--- config.mk ---
export PLATFORM = ihp-sg13g2
export DESIGN_NAME = data_mem_arbiter
export DESIGN_NICKNAME = d
export VERILOG_FILES = /design/src/rtl/data_mem_arbiter.sv
export SDC_FILE = /design/constraint.sdc
export NUM_CORES = 1
export LEC_CHECK = 0
export BUFFER_PORTS_ARGS = -buffer_cell sg13g2_buf_2
export CAP_MARGIN = 20
export CORE_MARGIN = 20
export CORE_UTILIZATION = 30
export CTS_CLUSTER_SIZE = 8
export DETAILED_ROUTE_END_ITERATION = 16
export GPL_ROUTABILITY_DRIVEN = 1
export GPL_TIMING_DRIVEN = 0
export PLACE_DENSITY_LB_ADDON = 0.05
export SKIP_CTS_REPAIR_TIMING = 1
export SLEW_MARGIN = 20
export SYNTH_ARGS = -nofsm -noshare
export SYNTH_HDL_FRONTEND = slang
export SYNTH_SLANG_ARGS = --single-unit
--- constraint.sdc ---
create_clock -name clk -period 1.25 [get_ports clk]
set_clock_uncertainty 0.2 [all_clocks]
set_input_delay 0.1875 -clock clk [delete_from_list [all_inputs] [get_ports clk]]
set_output_delay 0.1875 -clock clk [all_outputs]
set_load 0.01 [all_outputs]
--- src/rtl/data_mem_arbiter.sv ---
// Two-requester arbiter in front of a single-port data memory; FSM walks IDLE -> CMD -> RSP.
// Latency: read 3 cycles from sampled request to rvalid, write occupies 2; a loser holds req until its gnt.
// ARB_ROUND_ROBIN_EN alternates ties against last_gnt; when undefined, requester 0 always wins ties.
module data_mem_arbiter #(
    parameter int ADDR_W = 3,
    parameter int DATA_W = 16
) (
    input  logic              clk,
    input  logic              reset,
    input  logic              req0,
    input  logic              req1,
    input  logic              we0,
    input  logic              we1,
    input  logic [ADDR_W-1:0] addr0,
    input  logic [ADDR_W-1:0] addr1,
    input  logic [DATA_W-1:0] wdata0,
    input  logic [DATA_W-1:0] wdata1,
    output logic              gnt0,
    output logic              gnt1,
    output logic              rvalid0,
    output logic              rvalid1,
    output logic [DATA_W-1:0] rdata,
    output logic              mem_en,
    output logic              mem_we,
    output logic [ADDR_W-1:0] mem_addr,
    output logic [DATA_W-1:0] mem_wdata,
    input  logic [DATA_W-1:0] mem_rdata
);

    typedef enum logic [1:0] {IDLE, CMD, RSP} state_t;

    state_t            state_q, state_d;
    logic              last_gnt_q, last_gnt_d;
    logic              gnt0_q, gnt0_d, gnt1_q, gnt1_d;
    logic              rvalid0_q, rvalid0_d, rvalid1_q, rvalid1_d;
    logic              mem_en_q, mem_en_d, mem_we_q, mem_we_d;
    logic [ADDR_W-1:0] mem_addr_q, mem_addr_d;
    logic [DATA_W-1:0] mem_wdata_q, mem_wdata_d;
    logic              sel;

    always_comb begin
`ifdef ARB_ROUND_ROBIN_EN
        sel = (req0 && req1) ? ~last_gnt_q : req1;
`else
        sel = req1 && !req0;
`endif
        state_d     = state_q;
        last_gnt_d  = last_gnt_q;
        gnt0_d      = 1'b0;
        gnt1_d      = 1'b0;
        rvalid0_d   = 1'b0;
        rvalid1_d   = 1'b0;
        mem_en_d    = 1'b0;
        mem_we_d    = 1'b0;
        mem_addr_d  = '0;
        mem_wdata_d = '0;
        case (state_q)
            IDLE: begin
                // The memory command flops double as the registered command,
                // so a request that drops after sampling still completes.
                if (req0 || req1) begin
                    state_d     = CMD;
                    last_gnt_d  = sel;
                    gnt0_d      = ~sel;
                    gnt1_d      = sel;
                    mem_en_d    = 1'b1;
                    mem_we_d    = sel ? we1 : we0;
                    mem_addr_d  = sel ? addr1 : addr0;
                    mem_wdata_d = sel ? wdata1 : wdata0;
                end
            end
            CMD: begin
                state_d   = mem_we_q ? IDLE : RSP;
                rvalid0_d = ~mem_we_q & ~last_gnt_q;
                rvalid1_d = ~mem_we_q & last_gnt_q;
            end
            RSP:     state_d = IDLE;
            default: state_d = IDLE;
        endcase
    end

    always_ff @(posedge clk or posedge reset) begin
        if (reset) begin
            state_q     <= IDLE;
            last_gnt_q  <= 1'b1;
            gnt0_q      <= 1'b0;
            gnt1_q      <= 1'b0;
            rvalid0_q   <= 1'b0;
            rvalid1_q   <= 1'b0;
            mem_en_q    <= 1'b0;
            mem_we_q    <= 1'b0;
            mem_addr_q  <= '0;
            mem_wdata_q <= '0;
        end else begin
            state_q     <= state_d;
            last_gnt_q  <= last_gnt_d;
            gnt0_q      <= gnt0_d;
            gnt1_q      <= gnt1_d;
            rvalid0_q   <= rvalid0_d;
            rvalid1_q   <= rvalid1_d;
            mem_en_q    <= mem_en_d;
            mem_we_q    <= mem_we_d;
            mem_addr_q  <= mem_addr_d;
            mem_wdata_q <= mem_wdata_d;
        end
    end

    assign gnt0      = gnt0_q;
    assign gnt1      = gnt1_q;
    assign rvalid0   = rvalid0_q;
    assign rvalid1   = rvalid1_q;
    assign mem_en    = mem_en_q;
    assign mem_we    = mem_we_q;
    assign mem_addr  = mem_addr_q;
    assign mem_wdata = mem_wdata_q;
    // Memory data only arrives in the RSP cycle, so it is passed through, not registered.
    assign rdata     = (rvalid0_q | rvalid1_q) ? mem_rdata : '0;

endmodule

--- ihp-sg13g2_excerpts/config.mk ---
# Some lines of ihp-sg13g2/config.mk
# The design's config.mk overrides what is set with ?=.
export DONT_USE_CELLS += \
sg13g2_lgcp_1 \
sg13g2_sighold \
sg13g2_slgcp_1 \
sg13g2_dfrbp_2
export MIN_ROUTING_LAYER    ?= Metal2
export MAX_ROUTING_LAYER    ?= Metal5
--- ihp-sg13g2_excerpts/tech.lef ---
# Some lines of ihp-sg13g2/lef/sg13g2_tech.lef
LAYER Metal1
  TYPE ROUTING ;
  DIRECTION HORIZONTAL ;
  PITCH 0.42 ;
  WIDTH 0.16 ;
END Metal1
LAYER Metal2
  TYPE ROUTING ;
  DIRECTION VERTICAL ;
  PITCH 0.48 ;
  WIDTH 0.20 ;
END Metal2
LAYER Metal3
  TYPE ROUTING ;
  DIRECTION HORIZONTAL ;
  PITCH 0.42 ;
  WIDTH 0.20 ;
END Metal3
LAYER Metal4
  TYPE ROUTING ;
  DIRECTION VERTICAL ;
  PITCH 0.48 ;
  WIDTH 0.20 ;
END Metal4
LAYER Metal5
  TYPE ROUTING ;
  DIRECTION HORIZONTAL ;
  PITCH 0.42 ;
  WIDTH 0.20 ;
END Metal5
# Some lines of ihp-sg13g2/lef/sg13g2_stdcell.lef
SITE CoreSite
  CLASS CORE ;
  SIZE 0.48 BY 3.78 ;
END CoreSite
--- ihp-sg13g2_excerpts/setRC.tcl ---
# Some lines of ihp-sg13g2/setRC.tcl
# Resistance in kohm and capacitance in pF, per um of wire. Final timing uses extracted values instead.
set_layer_rc -layer Metal2 -resistance 2.53519E-03 -capacitance 1.69121E-04
set_layer_rc -layer Metal3 -resistance 1.54329E-03 -capacitance 1.82832E-04
set_layer_rc -layer Metal4 -resistance 6.31424E-04 -capacitance 1.66454E-04
set_layer_rc -layer Metal5 -resistance 6.84051E-04 -capacitance 8.57431E-05
set_wire_rc -signal -resistance 2.07259E-03 -capacitance 1.73072E-04
set_wire_rc -clock -resistance 2.48603E-03 -capacitance 1.44812E-04
--- ihp-sg13g2_excerpts/cells.lib ---
/* Parts of the Liberty data used for synthesis and timing (excerpt, values as in the source).
   Cells: for some kinds of gate, the type with the most total area after synthesis (run 1). Some
   cells of the worst setup path after synthesis (run 1) are included. Delay tables are given for
   some arcs of that path, cut to the rows and columns near its slews and loads. Everything else is
   left out. */
/* ihp-sg13g2/lib/sg13g2_stdcell_typ_1p20V_25C.lib */
library (sg13g2_stdcell_typ_1p20V_25C) {
  delay_model : table_lookup;
  capacitive_load_unit (1,pf);
  leakage_power_unit : "1pW";
  time_unit : "1ns";
  voltage_unit : "1V";
  nom_temperature : 25;
  nom_voltage : 1.2;
  operating_conditions (sg13g2_stdcell_typ_1p20V_25C) {
    process : 1;
    temperature : 25;
    voltage : 1.2;
  }
  lu_table_template (TIMING_DELAY_7x7ds1) {
    variable_1 : input_net_transition;
    variable_2 : total_output_net_capacitance;
  }
  cell (sg13g2_a22oi_1) {
    area : 10.8486;
    cell_leakage_power : 138.865;
    pin (Y) {
      direction : "output";
      function : "!((A1*A2)+(B1*B2))";
    }
    pin (A1) {
      direction : "input";
      capacitance : 0.00310361;
    }
    pin (A2) {
      direction : "input";
      capacitance : 0.00309569;
    }
    pin (B1) {
      direction : "input";
      capacitance : 0.00303787;
    }
    pin (B2) {
      direction : "input";
      capacitance : 0.00301539;
    }
  }
  cell (sg13g2_and2_1) {
    area : 9.072;
    cell_leakage_power : 137.61;
    pin (X) {
      direction : "output";
      function : "(A*B)";
    }
    pin (A) {
      direction : "input";
      capacitance : 0.00254256;
    }
    pin (B) {
      direction : "input";
      capacitance : 0.00253612;
    }
  }
  cell (sg13g2_buf_2) {
    area : 9.072;
    pin (X) {
      direction : "output";
      function : "A";
      timing () {
        related_pin : "A";
        timing_sense : positive_unate;
        timing_type : combinational;
        cell_rise (TIMING_DELAY_7x7ds1) {
          index_1 ("0.0966, 0.174, 0.3294");
          index_2 ("0.001, 0.0468, 0.078");
          values ( \
            "0.0935084, 0.164723, 0.20844", \
            "0.117733, 0.190429, 0.234213", \
            "0.152792, 0.229717, 0.272788" \
          );
        }
      }
    }
    pin (A) {
      direction : "input";
      capacitance : 0.00261926;
    }
  }
  cell (sg13g2_buf_8) {
    area : 23.5872;
    cell_leakage_power : 692.69;
    pin (X) {
      direction : "output";
      function : "A";
    }
    pin (A) {
      direction : "input";
      capacitance : 0.00856578;
    }
  }
  cell (sg13g2_dfrbpq_1) {
    area : 48.9888;
    cell_leakage_power : 510.516;
    pin (Q) {
      direction : "output";
      function : "IQ";
      timing () {
        related_pin : "CLK";
        timing_sense : non_unate;
        timing_type : rising_edge;
        cell_fall (TIMING_DELAY_7x7ds1) {
          index_1 ("0.0186, 0.0966, 0.174");
          index_2 ("0.001, 0.0234");
          values ( \
            "0.154285, 0.209118", \
            "0.191894, 0.246853", \
            "0.217177, 0.272107" \
          );
        }
      }
    }
    pin (CLK) {
      direction : "input";
      capacitance : 0.00276968;
    }
    pin (D) {
      direction : "input";
      capacitance : 0.00141962;
    }
    pin (RESET_B) {
      direction : "input";
      capacitance : 0.00508666;
    }
    ff (IQ,IQN) {
      clear : "RESET_B'";
      clocked_on : "CLK";
      next_state : "D";
    }
  }
  cell (sg13g2_nor2_2) {
    area : 10.8864;
    pin (Y) {
      direction : "output";
      function : "!(A+B)";
      timing () {
        related_pin : "A";
        timing_sense : negative_unate;
        timing_type : combinational;
        cell_rise (TIMING_DELAY_7x7ds1) {
          index_1 ("0.0186, 0.0966, 0.174");
          index_2 ("0.001, 0.0234, 0.039");
          values ( \
            "0.0393946, 0.106203, 0.15156", \
            "0.0627281, 0.136898, 0.183051", \
            "0.0745904, 0.16073, 0.209575" \
          );
        }
      }
    }
    pin (A) {
      direction : "input";
      capacitance : 0.00580332;
    }
    pin (B) {
      direction : "input";
      capacitance : 0.00560432;
    }
  }
  cell (sg13g2_nor2b_1) {
    area : 9.072;
    cell_leakage_power : 130.258;
    pin (Y) {
      direction : "output";
      function : "!(A+!B_N)";
      timing () {
        related_pin : "A";
        timing_sense : negative_unate;
        timing_type : combinational;
        cell_fall (TIMING_DELAY_7x7ds1) {
          index_1 ("0.0186, 0.0966");
          index_2 ("0.001, 0.0234");
          values ( \
            "0.0218649, 0.0737125", \
            "0.0430792, 0.119788" \
          );
        }
      }
    }
    pin (A) {
      direction : "input";
      capacitance : 0.00292348;
    }
    pin (B_N) {
      direction : "input";
      capacitance : 0.00226593;
    }
  }
}
## The excerpt's cells in the synthesized netlist (run 1)

Instances and area:

| library cell | number | area (um2) |
|---|---|---|
| dfrbpq_1 | 28 | 1,371.7 |
| nor2b_1 | 33 | 299.4 |
| a22oi_1 | 20 | 217.0 |
| buf_8 | 4 | 94.3 |
| buf_2 | 3 | 27.2 |
| nor2_2 | 2 | 21.8 |
| and2_1 | 2 | 18.1 |
| types not in the excerpt (8) | 34 | 286.7 |
| all cells | 126 | 2,336.2 |

## Cell delays on the worst setup path before layout (run 1)

Ideal clock, no wire load.

| start of the path | value |
|---|---|
| path type | reg2out |
| clock arrival at the launching flip-flop | 0.0000 ns |

Arc by arc:

| library cell | pins | transitions | slew at the input (ns) | output load (pF) | arc delay (ns) |
|---|---|---|---|---|---|
| dfrbpq_1 | CLK to Q | rise to fall | 0.0000 | 0.0158 | 0.1816 |
| nor2_2 | A to Y | fall to rise | 0.0571 | 0.0206 | 0.1127 |
| buf_2 | A to X | rise to rise | 0.1058 | 0.0300 | 0.1415 |
| nor2b_1 | A to Y | rise to fall | 0.0732 | 0.0100 | 0.0645 |

| end of the path | value |
|---|---|
| data arrival time | 0.5004 ns |
| data required time | 0.8625 ns |
| path slack | 0.3621 ns |

==> results.sh, run 1 <==
export IMPL_cp_num_buf_inv=3
export IMPL_io_pin_count=101
export IMPL_gr_usage_all_layers_pct=5.79
export IMPL_die_w_um=128
export IMPL_ys_types=15
export IMPL_cap_violations=0
export IMPL_grt_overflow=0
export IMPL_port_buffers=99
export IMPL_reg2reg_to="mem_wdata[7]"
export IMPL_num_vias=1291
export IMPL_hold_viol_final=0
export IMPL_antenna_left=0
export IMPL_die_area_um2=16500
export IMPL_path_common_cell="dlygate4sd3_1"
export IMPL_cp_arrival_ns=1.13
export IMPL_synth_top_cell_by_area="dfrbpq_1"
export IMPL_p_total_uw=2980
export IMPL_dieHeight_um=128
export IMPL_final_core_util_pct=49.8
export IMPL_synth_top_cells_by_count="nor2b_1 (33), dfrbpq_1 (28), nor2_1 (24), a22oi_1 (20), buf_8 (4)"
export IMPL_drv_fanout=0
export IMPL_crit_chain="dlygate4sd3_1, buf_2, a22oi_1, dlygate4sd3_1, nor2_1"
export IMPL_required_ns=1.12
export IMPL_drtIter0Drc=73
export IMPL_cts_clk_slew_worst_paths_ns=0.05
export IMPL_synthFlopType="dfrbpq_1"
export IMPL_drt_pass1_iterations=4
export IMPL_ys_warn_count=1
export IMPL_metal4_length_um=164
export IMPL_min_period_over_period_pct=101
export IMPL_grt_pass1_vias=1347
export IMPL_r2r_cells=5
export IMPL_wl_metal2_um=4220
export IMPL_root_buffer="buf_4"
export IMPL_regToRegStartpoint="state_q[1]"
export IMPL_yosysSeqAreaShare_pct=58.7
export IMPL_grt_start_max_net_pins=11
export IMPL_placed_cell_area_um2=3320
export IMPL_worst_hold_path_endpoint="mem_wdata[0]"
export IMPL_syn_to_final_growth_pct=55.7
export IMPL_routed_wl_um=7200
export IMPL_p_leak_uw=0.257
export IMPL_dp_hpwl_um=6030
export IMPL_postLayoutCellArea_um2=3640
export IMPL_violations="negative setup slack"
export IMPL_core_um2=7300
export IMPL_min_path_type="in2reg"
export IMPL_worst_setup_path_type="in2reg"
export IMPL_crit_fanout=1
export IMPL_cts_buffers=5
export IMPL_crit_path_end_kind="flip-flop"
export IMPL_holdPathStages=3
export IMPL_placedCellCount=237
export IMPL_grt_pass1_wl_um=9900
export IMPL_drive_gt1_share_pct=46.9
export IMPL_reg2reg_slack_ns=0.21
export IMPL_slew_viol_final=0
export IMPL_finalSetupViolCount=1
export IMPL_cts_path_max_buffers=2
export IMPL_crit_path_max_incr_delay_ns=0.39
export IMPL_postSynthCellCount=126
export IMPL_fmax_ghz=0.795
export IMPL_crit_path_start_kind="input port"
export IMPL_fp_row_count=22
export IMPL_fin_ws_ns=-0.00723
export IMPL_avgSynthCellArea_um2=18.5
export IMPL_nNetsFinal=320
export IMPL_htreeDepth=2
export IMPL_syn_area_um2=2340
export IMPL_place_gp_congestion=0.538
export IMPL_antenna_found_initial=0
export IMPL_well_tap_count=0
export IMPL_final_cells=258
export IMPL_wl_metal3_um=2820
export IMPL_synth_top_area_share_pct=58.7
export IMPL_worst_pin_slew_ns=0.235
export IMPL_fin_tns_setup_ns=-0.00723
export IMPL_hp_start="wdata0[0]"
export IMPL_wl_per_cell_um=27.9
export IMPL_ys_seq_elements=28
export IMPL_clk_latency_ns=0.19
export IMPL_cts_sinks=28
export IMPL_finalCriticalPeriod_ns=1.26
export IMPL_cts_tree="built"
export IMPL_ir_drop_v=0.00614
export IMPL_status="finished, violations left"
export IMPL_relSlewSlack_pct=90.6
export IMPL_antenna_cells=0
export IMPL_viasPerCell=5.00
export IMPL_drc_errors=0
export IMPL_synth_fp_nets=186
export IMPL_yosys_top_cells_area="dfrbpq_1 (59%), nor2b_1 (13%), a22oi_1 (9.3%)"
export IMPL_power_density_nw_per_um2=818
export IMPL_start_util_pct=32.0
export IMPL_crit_path_top_delay_cell="dlygate4sd3_1"
export IMPL_path_delay_family="buffers and inverters"
export IMPL_synth_most_common_cell="nor2b_1"
## kinds of logic after synthesis
family                 Yosys count  synth area share [%]
AND/OR/NAND/NOR                 65                  23.9
flip-flops                      28                  58.7
AO/OA/AOI/OAI                   21                  9.83
buffers and inverters           12                  7.53
## worst max path at each step
| stage | cells after the start | to | slack [ns] | from |
|---|---|---|---|---|
| after floorplan | 1 | gnt0 | 0.17 | reset |
| after global placement | 2 | mem_wdata[10] | -0.08 | reset |
| after detailed placement | 7 | mem_wdata[7] | -0.14 | req0 |
| after CTS | 4 | rdata[10] | 0.04 | rvalid0 |
| after global routing | 5 | mem_wdata[15] | -0.03 | wdata1[15] |
| final | 5 | mem_wdata[15] | -0.007 | wdata1[15] |
## per-stage QoR
step	worst slack, ns	hold WS (ns)
2_1_floorplan	0.172	0.0365
3_3_place_gp	-0.0843	0.0514
3_5_place_dp	-0.142	0.0585
4_1_cts	0.0371	-0.0255
5_1_grt	-0.0322	0.00388
6_report	-0.00723	0.00140
## cell type report
| class | instances | area (µm²) |
|---|---|---|
| buffer | 10 | 165 |
| clock buffer | 5 | 72.6 |
| fill | 432 | 3670 |
| inverter | 2 | 10.9 |
| multi-input combinational | 86 | 789 |
| sequential | 28 | 1370 |
| timing repair buffer | 127 | 1230 |
## power by group
part	internal (µW)	switching, µW
Sequential	1580	59.7
Combinational	535	491
Clock	148	167
## per-layer routing
metal	track usage [%]	vias to the layer above	share of wire (%)
Metal1	-	702	-
Metal2	15.3	575	59
Metal3	8.60	14	39
Metal4	0.116	0	2.3
Metal5	0	-	0
## cells in the final DEF (no fill, tap or decap)
master and n:
dlygate4sd3_1 13, nor2_1 24, buf_8 4, or2_1 1, nand2_1 1, buf_4 9
a21o_1 1, dfrbpq_1 27, a22oi_1 20, buf_2 103, buf_1 13, nor2_2 2
nor3_2 1, and2_1 2, nor2b_1 33, dfrbpq_2 1, nor2b_2 1, inv_1 2
## worst min-delay path: cells and delay by family
| kind | cells | cell delay (ns) |
|---|---|---|
| AND/OR/NAND/NOR | 1 | 0.04 |
| buffers and inverters | 1 | 0.06 |
| AO/OA/AOI/OAI | 1 | 0.08 |
## state kept, by name, indices dropped and copies added (netlist names)
signal	cells
rvalid1	1
mem_wdata	16
mem_we	1
rvalid0	1
mem_en	1
last_gnt_q	1
mem_addr	3
gnt0	1
state_q	2
gnt1	1
(Power assumes the default switching activity.)
==> run 2, diff against run 1 <==
--- a/config.mk
+++ b/config.mk
@@ -9,6 +9,7 @@
 export CAP_MARGIN = 20
 export CORE_MARGIN = 20
 export CORE_UTILIZATION = 30
+export CTS_BUF_LIST = sg13g2_buf_8
 export CTS_CLUSTER_SIZE = 8
 export DETAILED_ROUTE_END_ITERATION = 16
 export GPL_ROUTABILITY_DRIVEN = 1
==> run 2 against run 1 <==
The run now ends clean. Non-clock buffer count fell by 13. Die area did not move. Clock power rose by 54%. Sequential cell count did not move. Critical path depth did not move. Register-to-register slack barely moved. Critical endpoint is now rdata[10].
==> results.sh, run 2 (same netlist as run 1, synthesis figures left out) <==
export IMPL_path_common_cell="buf_2"
export IMPL_cp_num_buf_inv=3
export IMPL_drv_fanout=0
export IMPL_cts_buffers=5
export IMPL_dieHeight_um=128
export IMPL_crit_path_max_incr_delay_ns=0.18
export IMPL_die_area_um2=16500
export IMPL_port_buffers=99
export IMPL_grt_pass1_wl_um=9890
export IMPL_drc_errors=0
export IMPL_finalCriticalPeriod_ns=1.17
export IMPL_crit_path_start_kind="flip-flop"
export IMPL_wl_metal3_um=2780
export IMPL_clk_latency_ns=0.14
export IMPL_htreeDepth=2
export IMPL_ir_drop_v=0.00549
export IMPL_syn_to_final_growth_pct=48.3
export IMPL_io_pin_count=101
export IMPL_placed_cell_area_um2=3320
export IMPL_largest_reg_flops=16
export IMPL_antenna_cells=0
export IMPL_grt_start_max_net_pins=11
export IMPL_grt_overflow=0
export IMPL_fin_hold_ws_ns=0.0371
export IMPL_rsz0062_at_grt="no"
export IMPL_hold_viol_final=0
export IMPL_mostFrequentLayoutCells="buf_2 (104), nor2b_1 (33), dfrbpq_1 (28)"
export IMPL_min_period_over_period_pct=93.4
export IMPL_required_ns=0.86
export IMPL_power_density_nw_per_um2=899
export IMPL_final_core_util_pct=47.4
export IMPL_crit_path_top_delay_cell="dfrbpq_1"
export IMPL_viasPerCell=5.06
export IMPL_drive_gt1_share_pct=49.0
export IMPL_core_um2=7300
export IMPL_cts_sinks=28
export IMPL_num_vias=1240
export IMPL_well_tap_count=0
export IMPL_cp_arrival_ns=0.78
export IMPL_place_gp_congestion=0.538
export IMPL_drt_pass1_iterations=4
export IMPL_wl_per_cell_um=28.7
export IMPL_cap_violations=0
export IMPL_crit_fanout=8
export IMPL_status="finished, final reports clean"
export IMPL_root_buffer="buf_8"
export IMPL_slew_viol_final=0
export IMPL_fmax_ghz=0.856
export IMPL_finalSetupViolCount=0
export IMPL_antenna_found_initial=0
export IMPL_fin_tns_setup_ns=0
export IMPL_hp_start="wdata1[9]"
export IMPL_cts_tree="built"
export IMPL_worst_setup_path_type="reg2out"
export IMPL_fp_row_count=22
export IMPL_grt_pass1_vias=1337
export IMPL_postLayoutCellArea_um2=3470
export IMPL_drtIter0Drc=74
export IMPL_metal4_length_um=30
export IMPL_relSlewSlack_pct=90.8
export IMPL_critPathLaunch="rvalid1"
export IMPL_crit_chain="nor2_2, buf_2, buf_2, nor2b_1, buf_2"
export IMPL_path_delay_family="buffers and inverters"
export IMPL_nNetsFinal=307
export IMPL_start_util_pct=32.0
export IMPL_min_path_type="in2reg"
export IMPL_worst_pin_slew_ns=0.232
export IMPL_routed_wl_um=7020
export IMPL_gr_usage_all_layers_pct=5.76
export IMPL_cts_path_max_buffers=2
export IMPL_final_cells=245
export IMPL_wl_metal2_um=4210
export IMPL_crit_path_end_kind="output pin"
export IMPL_layout_commonest_cell="buf_2"
export IMPL_cts_clk_slew_worst_paths_ns=0.03
export IMPL_antenna_left=0
export IMPL_p_leak_uw=0.265
export IMPL_regToRegStartpoint="state_q[1]"
export IMPL_dp_hpwl_um=6030
export IMPL_die_w_um=128
export IMPL_placedCellCount=237
export IMPL_top_layer="Metal4"
run 2: cell count changes in the layout (fill, tap and decap cells not counted):
cell | previous run | this run
dlygate4sd3_1 | 13 | 0
buf_4 | 9 | 3
buf_8 | 4 | 9
buf_2 | 103 | 104
dfrbpq_1 | 27 | 28
dfrbpq_2 | 1 | 0
run 2: area by class of cell:
type,instances,area [µm²]
Clock buffer,5,118
Multi-Input combinational cell,86,789
Buffer,10,165
Inverter,2,10.9
Fill cell,442,3840
Timing Repair Buffer,114,1010
Sequential cell,28,1370
run 2: layer usage:
| layer | track usage [%] | vias to the layer above |
|---|---|---|
| Metal4 | 0 | 0 |
| Metal2 | 15.2 | 556 |
| Metal1 | - | 678 |
| Metal3 | 8.62 | 6 |
| Metal5 | 0 | - |
run 2: worst register-to-register path, stage by stage (launching register included):
cell      delay (ns)
dfrbpq_1        0.19
or2_1           0.11
buf_4           0.09
buf_8           0.08
buf_1           0.15
nor2_1          0.09
run 2: report_power, final:
group	switching, µW	internal, µW
sequential	59.5	1580
combinational	491	502
clock	190	295
run 2: path summary, 6_finish.rpt:
kind | end | slack, ns | cells past startpoint
max | rdata[10] | 0.08 | 5
min | mem_wdata[9] | 0.04 | 3
max reg2reg | mem_wdata[7] | 0.21 | 5
min reg2reg | rvalid1 | 0.06 | 1
max in group asynchronous | mem_en | 0.25 | 4
min in group asynchronous | state_q[1] | 0.24 | 3
run 2: metrics by stage:
stage               setup WS, ns  total power [µW]
floorplan                  0.172              2140
global placement         -0.0843              2580
detailed placement        -0.142              2630
CTS                       0.0259              3120
global route              0.0315              3270
finish                    0.0819              3120
==> run 3, diff against run 2 <==
--- a/config.mk
+++ b/config.mk
@@ -14,7 +14,7 @@
 export DETAILED_ROUTE_END_ITERATION = 16
 export GPL_ROUTABILITY_DRIVEN = 1
 export GPL_TIMING_DRIVEN = 0
-export PLACE_DENSITY_LB_ADDON = 0.05
+export PLACE_DENSITY = 0.65
 export SKIP_CTS_REPAIR_TIMING = 1
 export SLEW_MARGIN = 20
 export SYNTH_ARGS = -nofsm -noshare
==> run 3 against run 2 <==
Sequential share of layout area rose by 0.10 points. Via count fell by 0.89%. Sequential power barely moved. Non-clock buffer count fell by 1. Sequential cell count did not move. Die area did not move. Wire length fell by 7.2%. Critical path type is now in2reg. Critical endpoint is now mem_wdata[2].
==> results.sh, run 3 (same netlist as run 1, synthesis figures left out) <==
export IMPL_worst_pin_slew_ns=0.232
export IMPL_wl_per_cell_um=26.7
export IMPL_fp_row_count=22
export IMPL_crit_fanout=8
export IMPL_routed_wl_um=6520
export IMPL_rsz0062_at_grt="no"
export IMPL_p_leak_uw=0.266
export IMPL_start_util_pct=32.0
export IMPL_viasPerCell=5.04
export IMPL_ir_drop_v=0.00823
export IMPL_clkPwrFrac_pct=15.8
export IMPL_mostFrequentLayoutCells="buf_2 (103), nor2b_1 (33), dfrbpq_1 (28)"
export IMPL_wl_metal2_um=3070
export IMPL_nNetsFinal=306
export IMPL_layout_commonest_cell="buf_2"
export IMPL_drive_gt1_share_pct=48.8
export IMPL_die_area_um2=16500
export IMPL_hold_viol_final=0
export IMPL_place_gp_congestion=0.601
export IMPL_required_ns=1.07
export IMPL_port_buffers=99
export IMPL_status="finished, final reports clean"
export IMPL_placed_cell_area_um2=3330
export IMPL_io_pin_count=101
export IMPL_cts_tree="built"
export IMPL_largest_reg_flops=16
export IMPL_drc_errors=0
export IMPL_cp_arrival_ns=1.01
export IMPL_p_total_uw=3090
export IMPL_antenna_cells=0
export IMPL_wl_metal3_um=3350
export IMPL_power_density_nw_per_um2=895
export IMPL_drv_fanout=0
export IMPL_fmax_ghz=0.841
export IMPL_gr_usage_all_layers_pct=5.34
export IMPL_root_buffer="buf_8"
export IMPL_slew_viol_final=0
export IMPL_well_tap_count=0
export IMPL_grt_pass1_vias=1235
export IMPL_cts_path_max_buffers=2
export IMPL_htreeDepth=2
export IMPL_dp_hpwl_um=5630
export IMPL_metal4_length_um=102
export IMPL_dieHeight_um=128
export IMPL_num_vias=1229
export IMPL_min_period_over_period_pct=95.1
export IMPL_clk_latency_ns=0.14
export IMPL_grt_overflow=0
export IMPL_crit_path_start_kind="input port"
export IMPL_cts_clk_slew_worst_paths_ns=0.03
export IMPL_die_w_um=128
export IMPL_worst_setup_path_type="in2reg"
export IMPL_min_path_type="in2reg"
export IMPL_syn_to_final_growth_pct=47.9
export IMPL_finalSetupViolCount=0
export IMPL_grt_pass1_wl_um=8990
export IMPL_crit_chain="buf_2, buf_8, buf_1, buf_4, buf_1, a22oi_1, nor2_1"
export IMPL_crit_path_max_incr_delay_ns=0.17
export IMPL_drtIter0Drc=26
export IMPL_antenna_left=0
export IMPL_final_core_util_pct=47.3
export IMPL_cp_num_buf_inv=5
export IMPL_internal_power_uw=2370
export IMPL_switching_share_pct=23.4
export IMPL_grt_start_max_net_pins=9
export IMPL_finalCriticalPeriod_ns=1.19
export IMPL_crit_path_top_delay_cell="buf_1"
export IMPL_cts_buffers=5
export IMPL_cts_sinks=28
export IMPL_drt_pass1_iterations=4
export IMPL_postLayoutCellArea_um2=3460
export IMPL_cap_violations=0
export IMPL_combPwrFrac_pct=31.3
export IMPL_path_common_cell="buf_1"
export IMPL_seqPwrFrac_pct=52.9
export IMPL_relSlewSlack_pct=90.8
export IMPL_path_delay_family="buffers and inverters"
export IMPL_antenna_found_initial=0
export IMPL_crit_path_end_kind="flip-flop"
export IMPL_core_um2=7300
export IMPL_p_switching_uw=725
run 3: area by class of cell:
cell class	instances	area (µm²)
fill	432	3850
sequential	28	1370
timing repair buffer	113	1000
multi-input combinational	86	789
buffer	10	165
clock buffer	5	118
inverter	2	10.9
run 3: metal layers:
metal	GRT usage, %	vias to the layer above	part of all wire, %
Metal5	0	-	0
Metal4	0	0	1.6
Metal3	9.46	23	51
Metal2	12.2	531	47
Metal1	-	675	-
run 3: stage by stage:
stage / hold slack (ns) / setup WS, ns / TNS [ns] / instances
2_1_floorplan: 0.0365 / 0.172 / 0 / 126
3_3_place_gp: 0.0476 / -0.0667 / -1.80 / 225
3_5_place_dp: 0.0481 / -0.0765 / -0.420 / 238
4_1_cts: 0.0258 / -0.0263 / -0.193 / 243
5_1_grt: 0.0355 / 0.00958 / 0 / 244
6_report: 0.0326 / 0.0610 / 0 / 244
run 3: power by group through the flow:
stage	logic [µW]	registers [µW]	clock network (µW)
5_1_grt	1060	1650	530
3_3_place_gp	943	1640	0
3_5_place_dp	978	1650	0
2_1_floorplan	443	1690	0
6_report	970	1640	489
4_1_cts	980	1640	506
run 3: tightest hold or removal path, delay by kind of cell:
kind,cells,cell delay (ns)
buffers and inverters,1,0.06
AOI/OAI and AO/OA,1,0.06
and+or+nand+nor,1,0.04
run 3: final timing paths:
path / from / end / slack [ns] / cells past startpoint
worst max-delay path: req0 / mem_wdata[2] / 0.06 / 7
worst min-delay path: wdata1[9] / mem_wdata[9] / 0.03 / 3
min in group asynchronous: reset / rvalid0 / 0.27 / 3
max in group asynchronous: reset / mem_addr[2] / 0.29 / 4
worst max register to register: state_q[1] / mem_wdata[11] / 0.22 / 5
worst min register to register: last_gnt_q / rvalid1 / 0.05 / 1
